<file path="src/rtl/calc_pkg.sv">
// Shared operator codes, FSM state encoding and default operand width
// for the calculator arithmetic stage.
package calc_pkg;

    localparam int DEFAULT_WIDTH = 8;

    localparam logic [2:0] OP_ADD  = 3'b000;
    localparam logic [2:0] OP_SUB  = 3'b001;
    localparam logic [2:0] OP_MUL  = 3'b010;
    localparam logic [2:0] OP_DIV  = 3'b011;
    localparam logic [2:0] OP_NONE = 3'b100;

    typedef enum logic [2:0] {
        ST_IDLE,
        ST_ADDSUB,
        ST_MUL,
        ST_DIV,
        ST_ERR
    } state_t;

endpackage

</file>
<file path="src/rtl/calc_engine_seq_muldiv.sv">
// Iterative magnitude multiplier (shift-add) and restoring divider sharing
// one 2*WIDTH accumulator; done_o pulses after the last of WIDTH steps.
import calc_pkg::*;

module seq_muldiv #(
    parameter int WIDTH = DEFAULT_WIDTH
) (
    input  logic                 clk,
    input  logic                 rst_n,
    input  logic                 abort_i,
    input  logic                 start_i,
    input  logic                 isDiv_i,
    input  logic [WIDTH-1:0]     a_i,
    input  logic [WIDTH-1:0]     b_i,
    output logic                 done_o,
    output logic [2*WIDTH-1:0]   acc_o
);

    localparam int CW = $clog2(WIDTH + 1);
    localparam logic [CW-1:0] STEPS = CW'(WIDTH);

    logic [2*WIDTH-1:0] acc_q, acc_d;
    logic [WIDTH-1:0]   b_q;
    logic               isDiv_q;
    logic [CW-1:0]      cnt_q;
    logic               done_q;

    logic [WIDTH:0] mulSum;
    logic [WIDTH:0] divShift;
    logic [WIDTH:0] divTrial;

    // Multiply: upper half accumulates B, whole register shifts right.
    // Divide: upper half is the partial remainder, lower half fills with quotient bits.
    assign mulSum   = {1'b0, acc_q[2*WIDTH-1:WIDTH]} + {1'b0, b_q};
    assign divShift = acc_q[2*WIDTH-1:WIDTH-1];
    assign divTrial = divShift - {1'b0, b_q};

    always_comb begin
        acc_d = acc_q;
        if (isDiv_q) begin
            if (divTrial[WIDTH]) begin
                acc_d = {divShift[WIDTH-1:0], acc_q[WIDTH-2:0], 1'b0};
            end else begin
                acc_d = {divTrial[WIDTH-1:0], acc_q[WIDTH-2:0], 1'b1};
            end
        end else if (acc_q[0]) begin
            acc_d = {mulSum, acc_q[WIDTH-1:1]};
        end else begin
            acc_d = {1'b0, acc_q[2*WIDTH-1:1]};
        end
    end

    always_ff @(posedge clk or negedge rst_n) begin
        if (!rst_n) begin
            acc_q   <= '0;
            b_q     <= '0;
            isDiv_q <= 1'b0;
            cnt_q   <= '0;
            done_q  <= 1'b0;
        end else if (abort_i) begin
            cnt_q  <= '0;
            done_q <= 1'b0;
        end else begin
            done_q <= 1'b0;
            if (start_i) begin
                acc_q   <= {{WIDTH{1'b0}}, a_i};
                b_q     <= b_i;
                isDiv_q <= isDiv_i;
                cnt_q   <= STEPS;
            end else if (cnt_q != '0) begin
                acc_q <= acc_d;
                cnt_q <= cnt_q - CW'(1);
                if (cnt_q == CW'(1)) begin
                    done_q <= 1'b1;
                end
            end
        end
    end

    assign done_o = done_q;
    assign acc_o  = acc_q;

endmodule

</file>
<file path="src/rtl/calc_engine.sv">
// Sign-magnitude calculator stage: operator latch, execute edge detect,
// one-cycle add/sub and iterative multiply/divide with divide-by-zero flag.
import calc_pkg::*;

module calc_engine #(
    parameter int WIDTH = DEFAULT_WIDTH
) (
    input  logic                 clk,
    input  logic                 rst_n,
    input  logic [WIDTH-1:0]     value_a,
    input  logic [WIDTH-1:0]     value_b,
    input  logic                 sign_a,
    input  logic                 sign_b,
    input  logic [2:0]           op,
    input  logic                 execute,
    input  logic                 clear,
    output logic [2*WIDTH-1:0]   result,
    output logic                 result_neg,
    output logic [WIDTH-1:0]     remainder,
    output logic [2:0]           op_latched,
    output logic                 busy,
    output logic                 done,
    output logic                 err_div0
);

    state_t             state_q;
    logic               exec_q;
    logic [2:0]         opLatched_q, opWork_q;
    logic [WIDTH-1:0]   aMag_q, bMag_q;
    logic               signA_q, signB_q;
    logic [2*WIDTH-1:0] result_q;
    logic               resultNeg_q;
    logic [WIDTH-1:0]   remainder_q;
    logic               busy_q, done_q, errDiv0_q;

    logic               startReq, startMd, mdDone;
    logic [2*WIDTH-1:0] mdAcc;
    logic               effSignB, addNeg, prodNeg, quotNeg;
    logic [WIDTH:0]     addMag;

    // Only codes 000..011 are real operators, so bit 2 set means nothing is armed.
    assign startReq = execute && !exec_q && (state_q == ST_IDLE) && !clear && !opLatched_q[2];
    assign startMd  = startReq && ((opLatched_q == OP_MUL) ||
                                   ((opLatched_q == OP_DIV) && (value_b != '0)));

    assign effSignB = signB_q ^ (opWork_q == OP_SUB);

    always_comb begin
        addMag = {1'b0, aMag_q} + {1'b0, bMag_q};
        addNeg = signA_q;
        if (signA_q != effSignB) begin
            if (aMag_q >= bMag_q) begin
                addMag = {1'b0, aMag_q - bMag_q};
                addNeg = signA_q;
            end else begin
                addMag = {1'b0, bMag_q - aMag_q};
                addNeg = effSignB;
            end
        end
        if (addMag == '0) begin
            addNeg = 1'b0;
        end
    end

    assign prodNeg = (signA_q ^ signB_q) && (mdAcc != '0);
    assign quotNeg = (signA_q ^ signB_q) && (mdAcc[WIDTH-1:0] != '0);

    seq_muldiv #(.WIDTH(WIDTH)) u_muldiv (
        .clk     (clk),
        .rst_n   (rst_n),
        .abort_i (clear),
        .start_i (startMd),
        .isDiv_i (opLatched_q == OP_DIV),
        .a_i     (value_a),
        .b_i     (value_b),
        .done_o  (mdDone),
        .acc_o   (mdAcc)
    );

    always_ff @(posedge clk or negedge rst_n) begin
        if (!rst_n) begin
            state_q     <= ST_IDLE;
            exec_q      <= 1'b0;
            opLatched_q <= OP_NONE;
            opWork_q    <= OP_NONE;
            aMag_q      <= '0;
            bMag_q      <= '0;
            signA_q     <= 1'b0;
            signB_q     <= 1'b0;
            result_q    <= '0;
            resultNeg_q <= 1'b0;
            remainder_q <= '0;
            busy_q      <= 1'b0;
            done_q      <= 1'b0;
            errDiv0_q   <= 1'b0;
        end else begin
            exec_q <= execute;
            done_q <= 1'b0;
            if (clear) begin
                state_q     <= ST_IDLE;
                opLatched_q <= OP_NONE;
                result_q    <= '0;
                resultNeg_q <= 1'b0;
                remainder_q <= '0;
                busy_q      <= 1'b0;
                errDiv0_q   <= 1'b0;
            end else begin
                if (op != OP_NONE) begin
                    opLatched_q <= op;
                end
                case (state_q)
                    ST_IDLE: begin
                        if (startReq) begin
                            aMag_q    <= value_a;
                            bMag_q    <= value_b;
                            signA_q   <= sign_a;
                            signB_q   <= sign_b;
                            opWork_q  <= opLatched_q;
                            busy_q    <= 1'b1;
                            errDiv0_q <= 1'b0;
                            if (opLatched_q == OP_MUL) begin
                                state_q <= ST_MUL;
                            end else if (opLatched_q == OP_DIV) begin
                                state_q <= (value_b == '0) ? ST_ERR : ST_DIV;
                            end else begin
                                state_q <= ST_ADDSUB;
                            end
                        end
                    end
                    ST_ADDSUB: begin
                        result_q    <= {{(WIDTH-1){1'b0}}, addMag};
                        resultNeg_q <= addNeg;
                        remainder_q <= '0;
                        done_q      <= 1'b1;
                        busy_q      <= 1'b0;
                        state_q     <= ST_IDLE;
                    end
                    ST_MUL: begin
                        if (mdDone) begin
                            result_q    <= mdAcc;
                            resultNeg_q <= prodNeg;
                            remainder_q <= '0;
                            done_q      <= 1'b1;
                            busy_q      <= 1'b0;
                            state_q     <= ST_IDLE;
                        end
                    end
                    ST_DIV: begin
                        if (mdDone) begin
                            result_q    <= {{WIDTH{1'b0}}, mdAcc[WIDTH-1:0]};
                            resultNeg_q <= quotNeg;
                            remainder_q <= mdAcc[2*WIDTH-1:WIDTH];
                            done_q      <= 1'b1;
                            busy_q      <= 1'b0;
                            state_q     <= ST_IDLE;
                        end
                    end
                    ST_ERR: begin
                        errDiv0_q   <= 1'b1;
                        result_q    <= '0;
                        resultNeg_q <= 1'b0;
                        remainder_q <= '0;
                        done_q      <= 1'b1;
                        busy_q      <= 1'b0;
                        state_q     <= ST_IDLE;
                    end
                    default: begin
                        busy_q  <= 1'b0;
                        state_q <= ST_IDLE;
                    end
                endcase
            end
        end
    end

    assign result     = result_q;
    assign result_neg = resultNeg_q;
    assign remainder  = remainder_q;
    assign op_latched = opLatched_q;
    assign busy       = busy_q;
    assign done       = done_q;
    assign err_div0   = errDiv0_q;

endmodule

</file>
<file path="config.mk">
export PLATFORM = ihp-sg13g2
export DESIGN_NAME = calc_engine
export DESIGN_NICKNAME = d
export VERILOG_FILES = /design/src/rtl/calc_pkg.sv /design/src/rtl/calc_engine_seq_muldiv.sv /design/src/rtl/calc_engine.sv
export SDC_FILE = /design/constraint.sdc
export NUM_CORES = 1
export LEC_CHECK = 0
export BUFFER_PORTS_ARGS = -buffer_cell sg13g2_buf_2
export CAP_MARGIN = 30
export CORE_MARGIN = 20
export CORE_UTILIZATION = 50
export CTS_BUF_LIST = sg13g2_buf_4
export CTS_CLUSTER_DIAMETER = 30
export DETAILED_ROUTE_END_ITERATION = 16
export PLACE_DENSITY_LB_ADDON = 0.12
export SETUP_SLACK_MARGIN = 0.05
export SLEW_MARGIN = 20
export SYNTH_ARGS = -nofsm -noshare
export SYNTH_HDL_FRONTEND = slang
export SYNTH_SLANG_ARGS = --single-unit
</file>
<file path="constraint.sdc">
create_clock -name clk -period 4.5 [get_ports clk]
set_clock_uncertainty 0.05 [all_clocks]
set_input_delay 1.35 -clock clk [delete_from_list [all_inputs] [get_ports clk]]
set_output_delay 1.35 -clock clk [all_outputs]
set_load 0.02 [all_outputs]
</file>
==> results of run 1 <==
critical path, delay by kind of cell:
| family | cells | cell delay [ps] |
|---|---|---|
| and+or+nand+nor | 8 | 1270 |
| AOI/OAI and AO/OA | 1 | 210 |
| muxes | 1 | 130 |
| buffers and inverters | 1 | 60 |
Yosys cell counts, drive strengths merged:
library cell   n  area [sq um]
nor2          61           450
nand2b        20           181
nand3         23           209
or3            4          52.6
mux2          26           474
nand3b         6          76.2
and3           6          76.2
or2            5          45.4
xor2          10           145
mux4           1          38.1
nor3          17           154
nor4          10           109
inv           48           267
a22oi         31           336
and2          15           136
or4            8           116
o21ai         80           726
and4           1          14.5
a221oi        19           276
dfrbpq        86          4210
nand2         77           562
xnor2         27           392
a21o          16           205
nor2b         16           149
a21oi         47           437
buf           57           657
nand4          5          54.4
per-stage QoR:
step	setup slack [ps]	util (%)	power, uW	hold slack (ps)
6_report	1610	54.9	2490	247
2_1_floorplan	1710	-	1980	203
4_1_cts	1660	54.9	2490	245
3_3_place_gp	1420	53.4	2150	226
5_1_grt	1470	54.9	2630	260
3_5_place_dp	1340	53.4	2170	226
flip-flops by register name, indices dropped and copies added, names as in the netlist, 3 cells and up:
| register | flops |
|---|---|
| bMag_q | 8 |
| result | 16 |
| u_muldiv.b_q | 8 |
| state_q | 3 |
| aMag_q | 8 |
| remainder | 8 |
| opWork_q | 3 |
| u_muldiv.acc_o | 16 |
| u_muldiv.cnt_q | 4 |
| op_latched | 3 |
worst paths after layout:
check / startpoint / slack, ps / cells after the start / to
worst min register to register: result[1]$_DFFE_PN0P_ / 250 / 2 / result[1]$_DFFE_PN0P_
worst max register to register: aMag_q[1]$_DFFE_PN0P_ / 1790 / 12 / result_neg$_DFFE_PN0P_
min in group asynchronous: rst_n / 1180 / 1 / signA_q$_DFFE_PN0P_
worst max-delay path: execute / 1610 / 11 / u_muldiv.acc_o[15]$_DFFE_PN0P_
max in group asynchronous: rst_n / 2290 / 5 / u_muldiv.b_q[7]$_DFFE_PN0P_
worst min-delay path: result[1]$_DFFE_PN0P_ / 250 / 2 / result[1]$_DFFE_PN0P_
cells by family (layout without fill, tap and decap cells):
logic type                after synthesis  after routing  share of synthesized area [%]
xor gates and xnor gates               37             37                           5.09
AOI/OAI and AO/OA                     193            193                           18.8
and+or+nand+nor                       274            274                           22.6
buffers and inverters                 105            190                           8.75
DFF                                    86             86                           39.9
muxes                                  27             27                           4.85
per-layer routing:
| layer | share of wire, % | vias to the layer above | wire, um | GRT usage, % |
|---|---|---|---|---|
| Metal1 | - | 2724 | - | - |
| Metal2 | 48 | 2491 | 10600 | 20.5 |
| Metal3 | 50 | 125 | 11000 | 16.0 |
| Metal4 | 2.7 | 0 | 607 | 0 |
| Metal5 | 0 | - | 0 | 0 |
final cells by class:
| class | instances | area [sq um] | share of cell area [%] |
|---|---|---|---|
| clock inverter | 10 | 54.4 | 0.489 |
| sequential | 86 | 4210 | 37.8 |
| multi-input combinational | 531 | 5420 | 48.7 |
| timing repair buffer | 115 | 934 | 8.39 |
| clock buffer | 17 | 247 | 2.22 |
| inverter | 48 | 267 | 2.40 |
power groups by stage:
stage	Sequential [uW]	Clock [uW]	Combinational, uW
floorplan	1290	0	690
global placement	1320	0	826
detailed placement	1320	0	842
CTS	1310	329	850
global route	1320	361	947
finish	1310	323	854
==> metrics list, run 1 <==
* Area growth from synthesis to layout: 5.48%
- The run finished, with violations left.
* Pins over their fanout limit: 1
* Crit path DAT: 3020 ps
- The worst pin sits at a relative slew slack of 83.9%.
- Number of buffers inserted by hold repair at cts: 0
* Worst IR drop on VDD: 5.93 mV
- Width of the die: 185 um
- The routed design has 22.3 mm of wire.
* Count of buffers inserted at the top-level ports: 55
- The floorplan step defined a die boundary enclosing 34300 sq um.
- Combinational cell fraction of total power: 34.3%
* Slew at the pin closest to its max-slew limit: 403 ps
- After synthesis the netlist holds a flip-flop and latch count of 86.
- The final-report hold violation count is 0.
- Setup repair after global routing left no endpoint under its margin.
- For this configuration, the core starts out at a cell density of 52.0%.
- Initial antenna violation count: 0
* Fin cells: 807
- Fill cell count: 1181
- When the netlist entered floorplanning its net count stood at 747.
- In the synthesized netlist, the number of instances is 722.
- Net switching power of the design: 780 uW
- Final slew viol count: 0
* Kind of start point of the critical path: primary input
* ANT cells: 0
* Number of cell rows: 37
- Worst-skew pair later-pin latency: 300 ps
- The first global-routing pass estimated 35.4 mm of wire.
- The critical path goes through buf_2, nand3b_1, nand2b_1, nor3_1, nand4_1, a21oi_1, nand2_1, nor2_2, nand3_1, mux2_1, nand4_1.
* Number of max-capacitance violations reported: 0
- The worst setup path is captured at a flip-flop.
- The synthesized netlist contains 39 unique library cells.
* Violations in the final reports: max-fanout violations
* Switching part of the total power: 31.3%
* Post-Synthesis Cell Area: 10600 sq um
* Final Setup Violations: 0
- For this run, the number of Yosys warnings is 1.
- Internal power contribution: 1710 uW
- The worst setup path is of the in -> reg kind.
- # nets final: 824
- Entering global routing, the biggest net connects 17 pins.
- Along the worst path, the maximum fanout reaches 7.
* Inserted tap cell count: 0
- In this run, the clock network consumes 13.0% of the power.
- The number of global-route vias before repair is 5507.
* Final global-route overflow total: 0
- Core region area: 20300 sq um
- FMAX: 346 MHz
- In this run the worst hold path is classified as reg -> reg.
- At the worst endpoint, the required time is 4630 ps.
- I/O pins: 56
* Mean instance size in the synthesized netlist: 14.6 sq um
* Number of placed instances with taps included: 780
- After clock tree synthesis, the repair step resized 0 gates.
* Root buffer cell: sg13g2_buf_4
- Across every metal layer, demand over resource in global routing totals 9.00%.
- Sequential group share of total power: 52.7%
- Clock-pin slew was measured on the worst setup and hold paths at 50 ps.
- Routed vias: 5340
- Vertical die dimension: 185 um
- CTS buffer count: 17
- In the layout the commonest cells are sg13g2_dfrbpq_1, sg13g2_o21ai_1, sg13g2_nand2_1.
* Part of the cycle the worst path needs: 64.1%
* Proportion of synthesized chip area in sequential cells: 39.9%
- Power per unit of standard cell area: 223 nW/um^2
- The clock drives 86 sinks.
- Routed wire per std cell: 27.6 um
- Summed area of non-filler cells in the final layout: 11100 sq um
- The library cell used most frequently in the layout, excluding fill and tap cells, is sg13g2_dfrbpq_1.
* Drc violations: 0
- After the first detailed-routing iteration, the DRC count stood at 276.
- Total setup buffers inserted after CTS: 0
- The detail route stage leaves a number of antenna-violating nets equal to 0.
* Number of detailed-routing iterations run before antenna repair: 5
- The routed design could run at a clock period as short as 2890 ps.
* DP HPWL: 17.7 mm
- Once placement finished, the instance area stood at 10800 sq um.
- Adding up every negative setup slack in the final design gives 0 ps.
- The largest individual stage delay along the critical path comes from the cell sg13g2_nand4_1.
- Largest stage delay, worst path: 300 ps
- CTS tree: done
- The post-route netlist has 10.5% of its cells at a drive strength greater than 1.
- Largest buffer count on any clock path: 2
- Library cell appearing most often on the critical path: sg13g2_nand4_1
- Number of vias per cell after detailed routing: 6.62
- The analysis attributes to cell leakage a power of 0.615 uW.
- In this run the number of H-tree levels came out at 4.
* Routability Congestion: 0.531
Note: power is estimated with default switching activity, not from simulation.
==> run 2: changes to the inputs <==
==> constraint.sdc (replaced) <==
create_clock -name clk -period 2.62 [get_ports clk]
set_clock_uncertainty 0.05 [all_clocks]
set_input_delay 0.786 -clock clk [delete_from_list [all_inputs] [get_ports clk]]
set_output_delay 0.786 -clock clk [all_outputs]
set_load 0.02 [all_outputs]
==> metrics list, run 2 (synthesis gave the netlist of run 1 again) <==
- For the pin with the worst max-slew slack, the measured transition is 365 ps.
- First-pass GRT wire length: 35.4 mm
* Core region area: 20300 sq um
- Dividing the detail-routed wire length by the instance count gives 27.5 um.
* Power after layout: 4280 uW
- Drc violations: 0
- After the first detailed-routing iteration, the DRC count stood at 452.
- Worst-skew pair later-pin latency: 300 ps
* CTS buffer count: 17
- Number of global-route vias before repair: 5441
- FMAX: 437 MHz
- Run status: finished with violations
- Total setup buffers inserted after CTS: 0
* Aggregate routed wire length: 22.4 mm
* Number of vias per cell after detailed routing: 6.68
* Pins over their fanout limit: 1
- Commonest cells after routing, fill and taps aside: sg13g2_dfrbpq_1, sg13g2_o21ai_1, sg13g2_nand2_1
* Share of final-layout standard cells stronger than drive strength 1: 10.7%
- The tree is rooted in a sg13g2_buf_4.
- Global routing finished with a remaining overflow of 0.
- The initial utilization of the core area, before any placement, comes to 52.0%.
* Power per unit of standard cell area: 383 nW/um^2
- Crit path kind: reg -> reg
- The worst setup path is captured at a flip-flop.
- Vertical die dimension: 185 um
* Routed vias: 5436
- The repair_antennas step left the layout with diodes totalling 0.
- The clock drives 86 sinks.
- Normalized max-slew margin: 85.4%
- The max-slew violation count is 0.
- The number of antenna violations at the first check in global routing came to 0.
* Pin count of the biggest net entering global routing: 17
- Setup total negative slack on the finished layout was measured at 0 ps.
* Kind of start point of the critical path: flip-flop
- The worst hold path belongs to the class reg -> reg.
* CTS tree: done
- The die covers 34300 sq um.
- Clock period minus final worst setup slack: 2290 ps
* Count of buffers inserted at the top-level ports: 55
- STA puts the critical path data arrival time at 2390 ps.
* Area growth from synthesis to layout: 6.04%
* Number of nets with antenna violations after routing: 0
* I/O pins: 56
* Highest fanout seen on the critical path: 7
- Global routing consumed, over all layers together, 8.99% of the routing resources.
* DP HPWL: 17.7 mm
- Number of cell rows: 37
- The final critical path takes up 87.3% of the cycle.
- CTS built an H-tree with a depth of 4.
- Most common library cell in the layout ignoring fill and taps: sg13g2_dfrbpq_1
* Number of max-capacitance violations reported: 0
- Number of detailed-routing iterations run before antenna repair: 5
- Final Hold Vio Count: 0
* Static Leakage: 0.618 uW
* Clock transition at the register clock pins on the worst setup and hold paths after CTS: 50 ps
* Worst IR drop on VDD: 8.12 mV
- The floorplan step set the die width to 185 um.
- Inserted tap cell count: 0
- Final Setup Violations: 0
* Required arrival time at the worst endpoint: 2720 ps
- Counting along the longest clock path gives a buffer depth of 2.
- Setup repair after global routing left no endpoint under its margin.
* Number of buffers inserted by hold repair at cts: 0
- Violations in the final reports: max-fanout violations
* Routability Congestion: 0.530
- Post-CTS sizing: 0
* # nets final: 831
[run 2: cell types whose count changed in the layout (fill, tap and decap cells not counted)]
cell             change
sg13g2_buf_2         +1
sg13g2_nand2b_1      -1
sg13g2_nand2b_2      +1
sg13g2_buf_1         +6
[run 2: cell type report]
| class | instances | area [sq um] |
|---|---|---|
| fillers | 1153 | 9080 |
| multi-input cells | 531 | 5420 |
| flip-flops and latches | 86 | 4210 |
| repair buffers | 122 | 987 |
| inverters | 48 | 267 |
| clock buffers | 17 | 247 |
| clock inverters | 10 | 54.4 |
[run 2: metal layers]
layer / global-route usage, % / vias up / routed length (um)
Metal1: - / 2738 / -
Metal2: 21.1 / 2545 / 10700
Metal3: 15.5 / 151 / 10900
Metal4: 0 / 2 / 793
Metal5: 0 / - / 6
[run 2: critical path, cell delays in order, from the launching register on]
cell	delay [ps]
sg13g2_dfrbpq_1	250
sg13g2_nor2b_2	130
sg13g2_o21ai_1	150
sg13g2_and3_2	210
sg13g2_a21oi_2	40
sg13g2_a221oi_1	330
sg13g2_a21oi_1	140
sg13g2_a221oi_1	260
sg13g2_or3_2	200
sg13g2_nand2_2	120
sg13g2_a21o_1	150
sg13g2_a221oi_1	130
[run 2: path summary, 6_finish.rpt]
check / from / end / slack [ps] / cells past startpoint
setup reg to reg: u_muldiv.b_q[0]$_DFFE_PN0P_ / u_muldiv.acc_o[0]$_DFFE_PN0P_ / 330 / 11
min in group asynchronous: rst_n / state_q[2]$_DFFE_PN0P_ / 670 / 1
setup / recovery: u_muldiv.b_q[0]$_DFFE_PN0P_ / u_muldiv.acc_o[0]$_DFFE_PN0P_ / 330 / 11
hold / removal: u_muldiv.cnt_q[2]$_DFFE_PN0P_ / u_muldiv.done_o$_DFF_PN0_ / 240 / 1
hold reg to reg: u_muldiv.cnt_q[2]$_DFFE_PN0P_ / u_muldiv.done_o$_DFF_PN0_ / 240 / 1
max in group asynchronous: rst_n / u_muldiv.acc_o[0]$_DFFE_PN0P_ / 1290 / 3
[run 2: through the flow]
| step | hold WS (ps) | std cells | setup WS (ps) | util, % | cell area, sq um |
|---|---|---|---|---|---|
| after floorplan | 203 | 722 | 391 | - | 10600 |
| after detailed placement | 228 | 787 | 113 | 53.7 | 10900 |
| final | 238 | 814 | 333 | 55.2 | 11200 |
| after CTS | 240 | 814 | 249 | 55.2 | 11200 |
| after global placement | 221 | 787 | 146 | 53.7 | 10900 |
| after global routing | 259 | 814 | 111 | 55.2 | 11200 |
[run 2: where the power goes]
part,switching (uW),internal (uW),total [uW]
clock network,320,249,569
logic,852,617,1470
registers,170,2070,2240
==> run 3: changes to the inputs <==
--- a/config.mk
+++ b/config.mk
@@ -13,6 +13,7 @@
 export CTS_CLUSTER_DIAMETER = 30
 export DETAILED_ROUTE_END_ITERATION = 16
 export PLACE_DENSITY_LB_ADDON = 0.12
+export RECOVER_POWER = 25
 export SETUP_SLACK_MARGIN = 0.05
 export SLEW_MARGIN = 20
 export SYNTH_ARGS = -nofsm -noshare
==> metrics list, run 3 (synthesis gave the netlist of run 1 again) <==
* Run status: finished with violations
- The final reports fail on max-fanout violations.
- Vertical die dimension: 185 um
- Dividing total power by cell area gives a power density of 383 nW/um^2.
- After clock tree synthesis, the clock-pin slew on the worst setup and hold paths is 50 ps.
* Worst-skew pair later-pin latency: 300 ps
- In the global route stage, overall resource usage came out at 8.99%.
- Initial antenna violation count: 0
* CP max stage cell: sg13g2_a221oi_1
* # clock sinks: 86
- In the layout the commonest cells are sg13g2_dfrbpq_1, sg13g2_o21ai_1, sg13g2_nand2_1.
* Area occupied by registers: 4210 sq um
- Pins over their fanout limit: 1
- Crit path kind: reg -> reg
* Kind of start point of the critical path: flip-flop
* Wire length on Metal2: 10.6 mm
* Number of max-capacitance violations reported: 0
- ANT cells: 0
* Required arrival time at the worst endpoint: 2720 ps
- Unrepaired setup endpoints after global routing: no
- The max-slew violation count was 0.
* Clock period minus final worst setup slack: 2290 ps
- TritonCTS created 17 clock buffers.
- After detailed routing, the Metal3 layer carries 10.9 mm of wire.
* CTS H-Tree Depth: 4
* Part of the cycle the worst path needs: 87.4%
- Fill cell count: 1154
- Once detail routing completed, the nets flagged for antenna violations numbered 0.
* Largest stage delay, worst path: 320 ps
- Worst IR drop on VDD: 8.12 mV
- Largest buffer count on any clock path: 2
- Internal reg-to-reg setup slack: 330 ps
- The die covers 34300 sq um.
- Final global-route overflow total: 0
- Effective utilization at floorplan: 52.0%
- Summing all non-filler instances in the final layout gives an area of 11200 sq um.
- Tightest Hold Check Type: reg -> reg
- Root buffer cell: sg13g2_buf_4
- Final cell utilization of the core: 55.2%
- Routed wire per std cell: 27.5 um
* Normalized max-slew margin: 85.3%
- The first detailed-routing pass took 5 iterations.
* Area growth from synthesis to layout: 5.98%
* Routed vias: 5440
* Final Setup Violations: 0
- Width of the die: 185 um
- For this design the static power due to leakage is 0.618 uW.
- Total area of multi-input combinational cells: 5420 sq um
- DRT iter0 DRCs: 451
* Setup TNS Final: 0 ps
- After layout, the design draws a total of 4280 uW.
- The first global-routing pass estimated 35.4 mm of wire.
* Library cell appearing most often on the critical path: sg13g2_a221oi_1
- Core region area: 20300 sq um
* Number of global-route vias before repair: 5441
- At the pin with the least slew margin, the transition time is 367 ps.
- Instance area at placement: 10900 sq um
- Detailed placement finished with a half-perimeter wire length of 17.7 mm.
- Inserted tap cell count: 0
* Crit path DAT: 2390 ps
- In the detailed route, the total length drawn on Metal4 is 900 um.
* Final Hold Vio Count: 0
- Number of vias per cell after detailed routing: 6.68
- During placement, the flow inserted port buffers numbering 55.
- Worst-path cell chain: nor2b_2, o21ai_1, and3_2, a21oi_2, a221oi_1, a21oi_1, a221oi_1, or3_2, nand2_2, a21o_1, a221oi_1
* Endpoint kind of the worst setup timing path: flip-flop
* FMAX: 437 MHz
- Of all nets on the critical path, the largest fanout is 7.
- Most common library cell in the layout ignoring fill and taps: sg13g2_dfrbpq_1
- After detailed routing, the total wire length is 22.4 mm.
- TritonCTS built the clock tree.
* Total setup buffers inserted after CTS: 0
* Drc violations: 0
- Routability Congestion: 0.530
* # nets final: 831
- Number of cell rows: 37
- Pin count of the biggest net entering global routing: 17
* I/O pins: 56
* Share of final-layout standard cells stronger than drive strength 1: 10.3%
## run 3: changes by cell type in the layout (fill, tap and decap cells not counted)
| cell | delta |
|---|---|
| sg13g2_buf_2 | -3 |
| sg13g2_buf_1 | +3 |
## run 3: worst paths after layout
path / startpoint / endpoint / cells after the start
setup reg to reg: u_muldiv.b_q[0]$_DFFE_PN0P_ / u_muldiv.acc_o[0]$_DFFE_PN0P_ / 11
min in group asynchronous: rst_n / state_q[2]$_DFFE_PN0P_ / 1
hold reg to reg: u_muldiv.cnt_q[2]$_DFFE_PN0P_ / u_muldiv.done_o$_DFF_PN0_ / 1
hold / removal: u_muldiv.cnt_q[2]$_DFFE_PN0P_ / u_muldiv.done_o$_DFF_PN0_ / 1
setup / recovery: u_muldiv.b_q[0]$_DFFE_PN0P_ / u_muldiv.acc_o[0]$_DFFE_PN0P_ / 11
max in group asynchronous: rst_n / u_muldiv.acc_o[0]$_DFFE_PN0P_ / 3
## run 3: report_power, final
group | switching, uW | internal (uW)
clock | 320 | 249
sequential | 171 | 2070
combinational | 852 | 616
## run 3: through the flow
| stage | std cells | hold WS, ps | worst slack (ps) |
|---|---|---|---|
| 3_3_place_gp | 787 | 221 | 146 |
| 2_1_floorplan | 722 | 203 | 391 |
| 6_report | 814 | 238 | 331 |
| 4_1_cts | 814 | 240 | 249 |
| 5_1_grt | 814 | 259 | 111 |
| 3_5_place_dp | 787 | 228 | 113 |
## run 3: timing repair
item | in CTS | in global routing
hold buffers | 0 | 0
gates resized for setup | 0 | 1
endpoints found under the setup margin | 0 | 2
## run 3: area by class of cell
| cell class | count | area share (%) |
|---|---|---|
| Clock buffer | 17 | 2.21 |
| Multi-Input combinational cell | 531 | 48.5 |
| Clock inverter | 10 | 0.487 |
| Timing Repair Buffer | 122 | 8.78 |
| Sequential cell | 86 | 37.7 |
| Inverter | 48 | 2.38 |
## run 3: layer usage
metal | share of wire [%] | vias up | GRT usage [%]
Metal4 | 4.0 | 4 | 0
Metal2 | 47 | 2536 | 21.1
Metal5 | 0.098 | - | 0
Metal3 | 49 | 162 | 15.5
Metal1 | - | 2738 | -
## run 3: critical path, delay by kind of cell, from the launching register on
| kind | cells | cell delay (ps) |
|---|---|---|
| flops | 1 | 250 |
| compound gates | 7 | 1190 |
| simple gates | 4 | 660 |
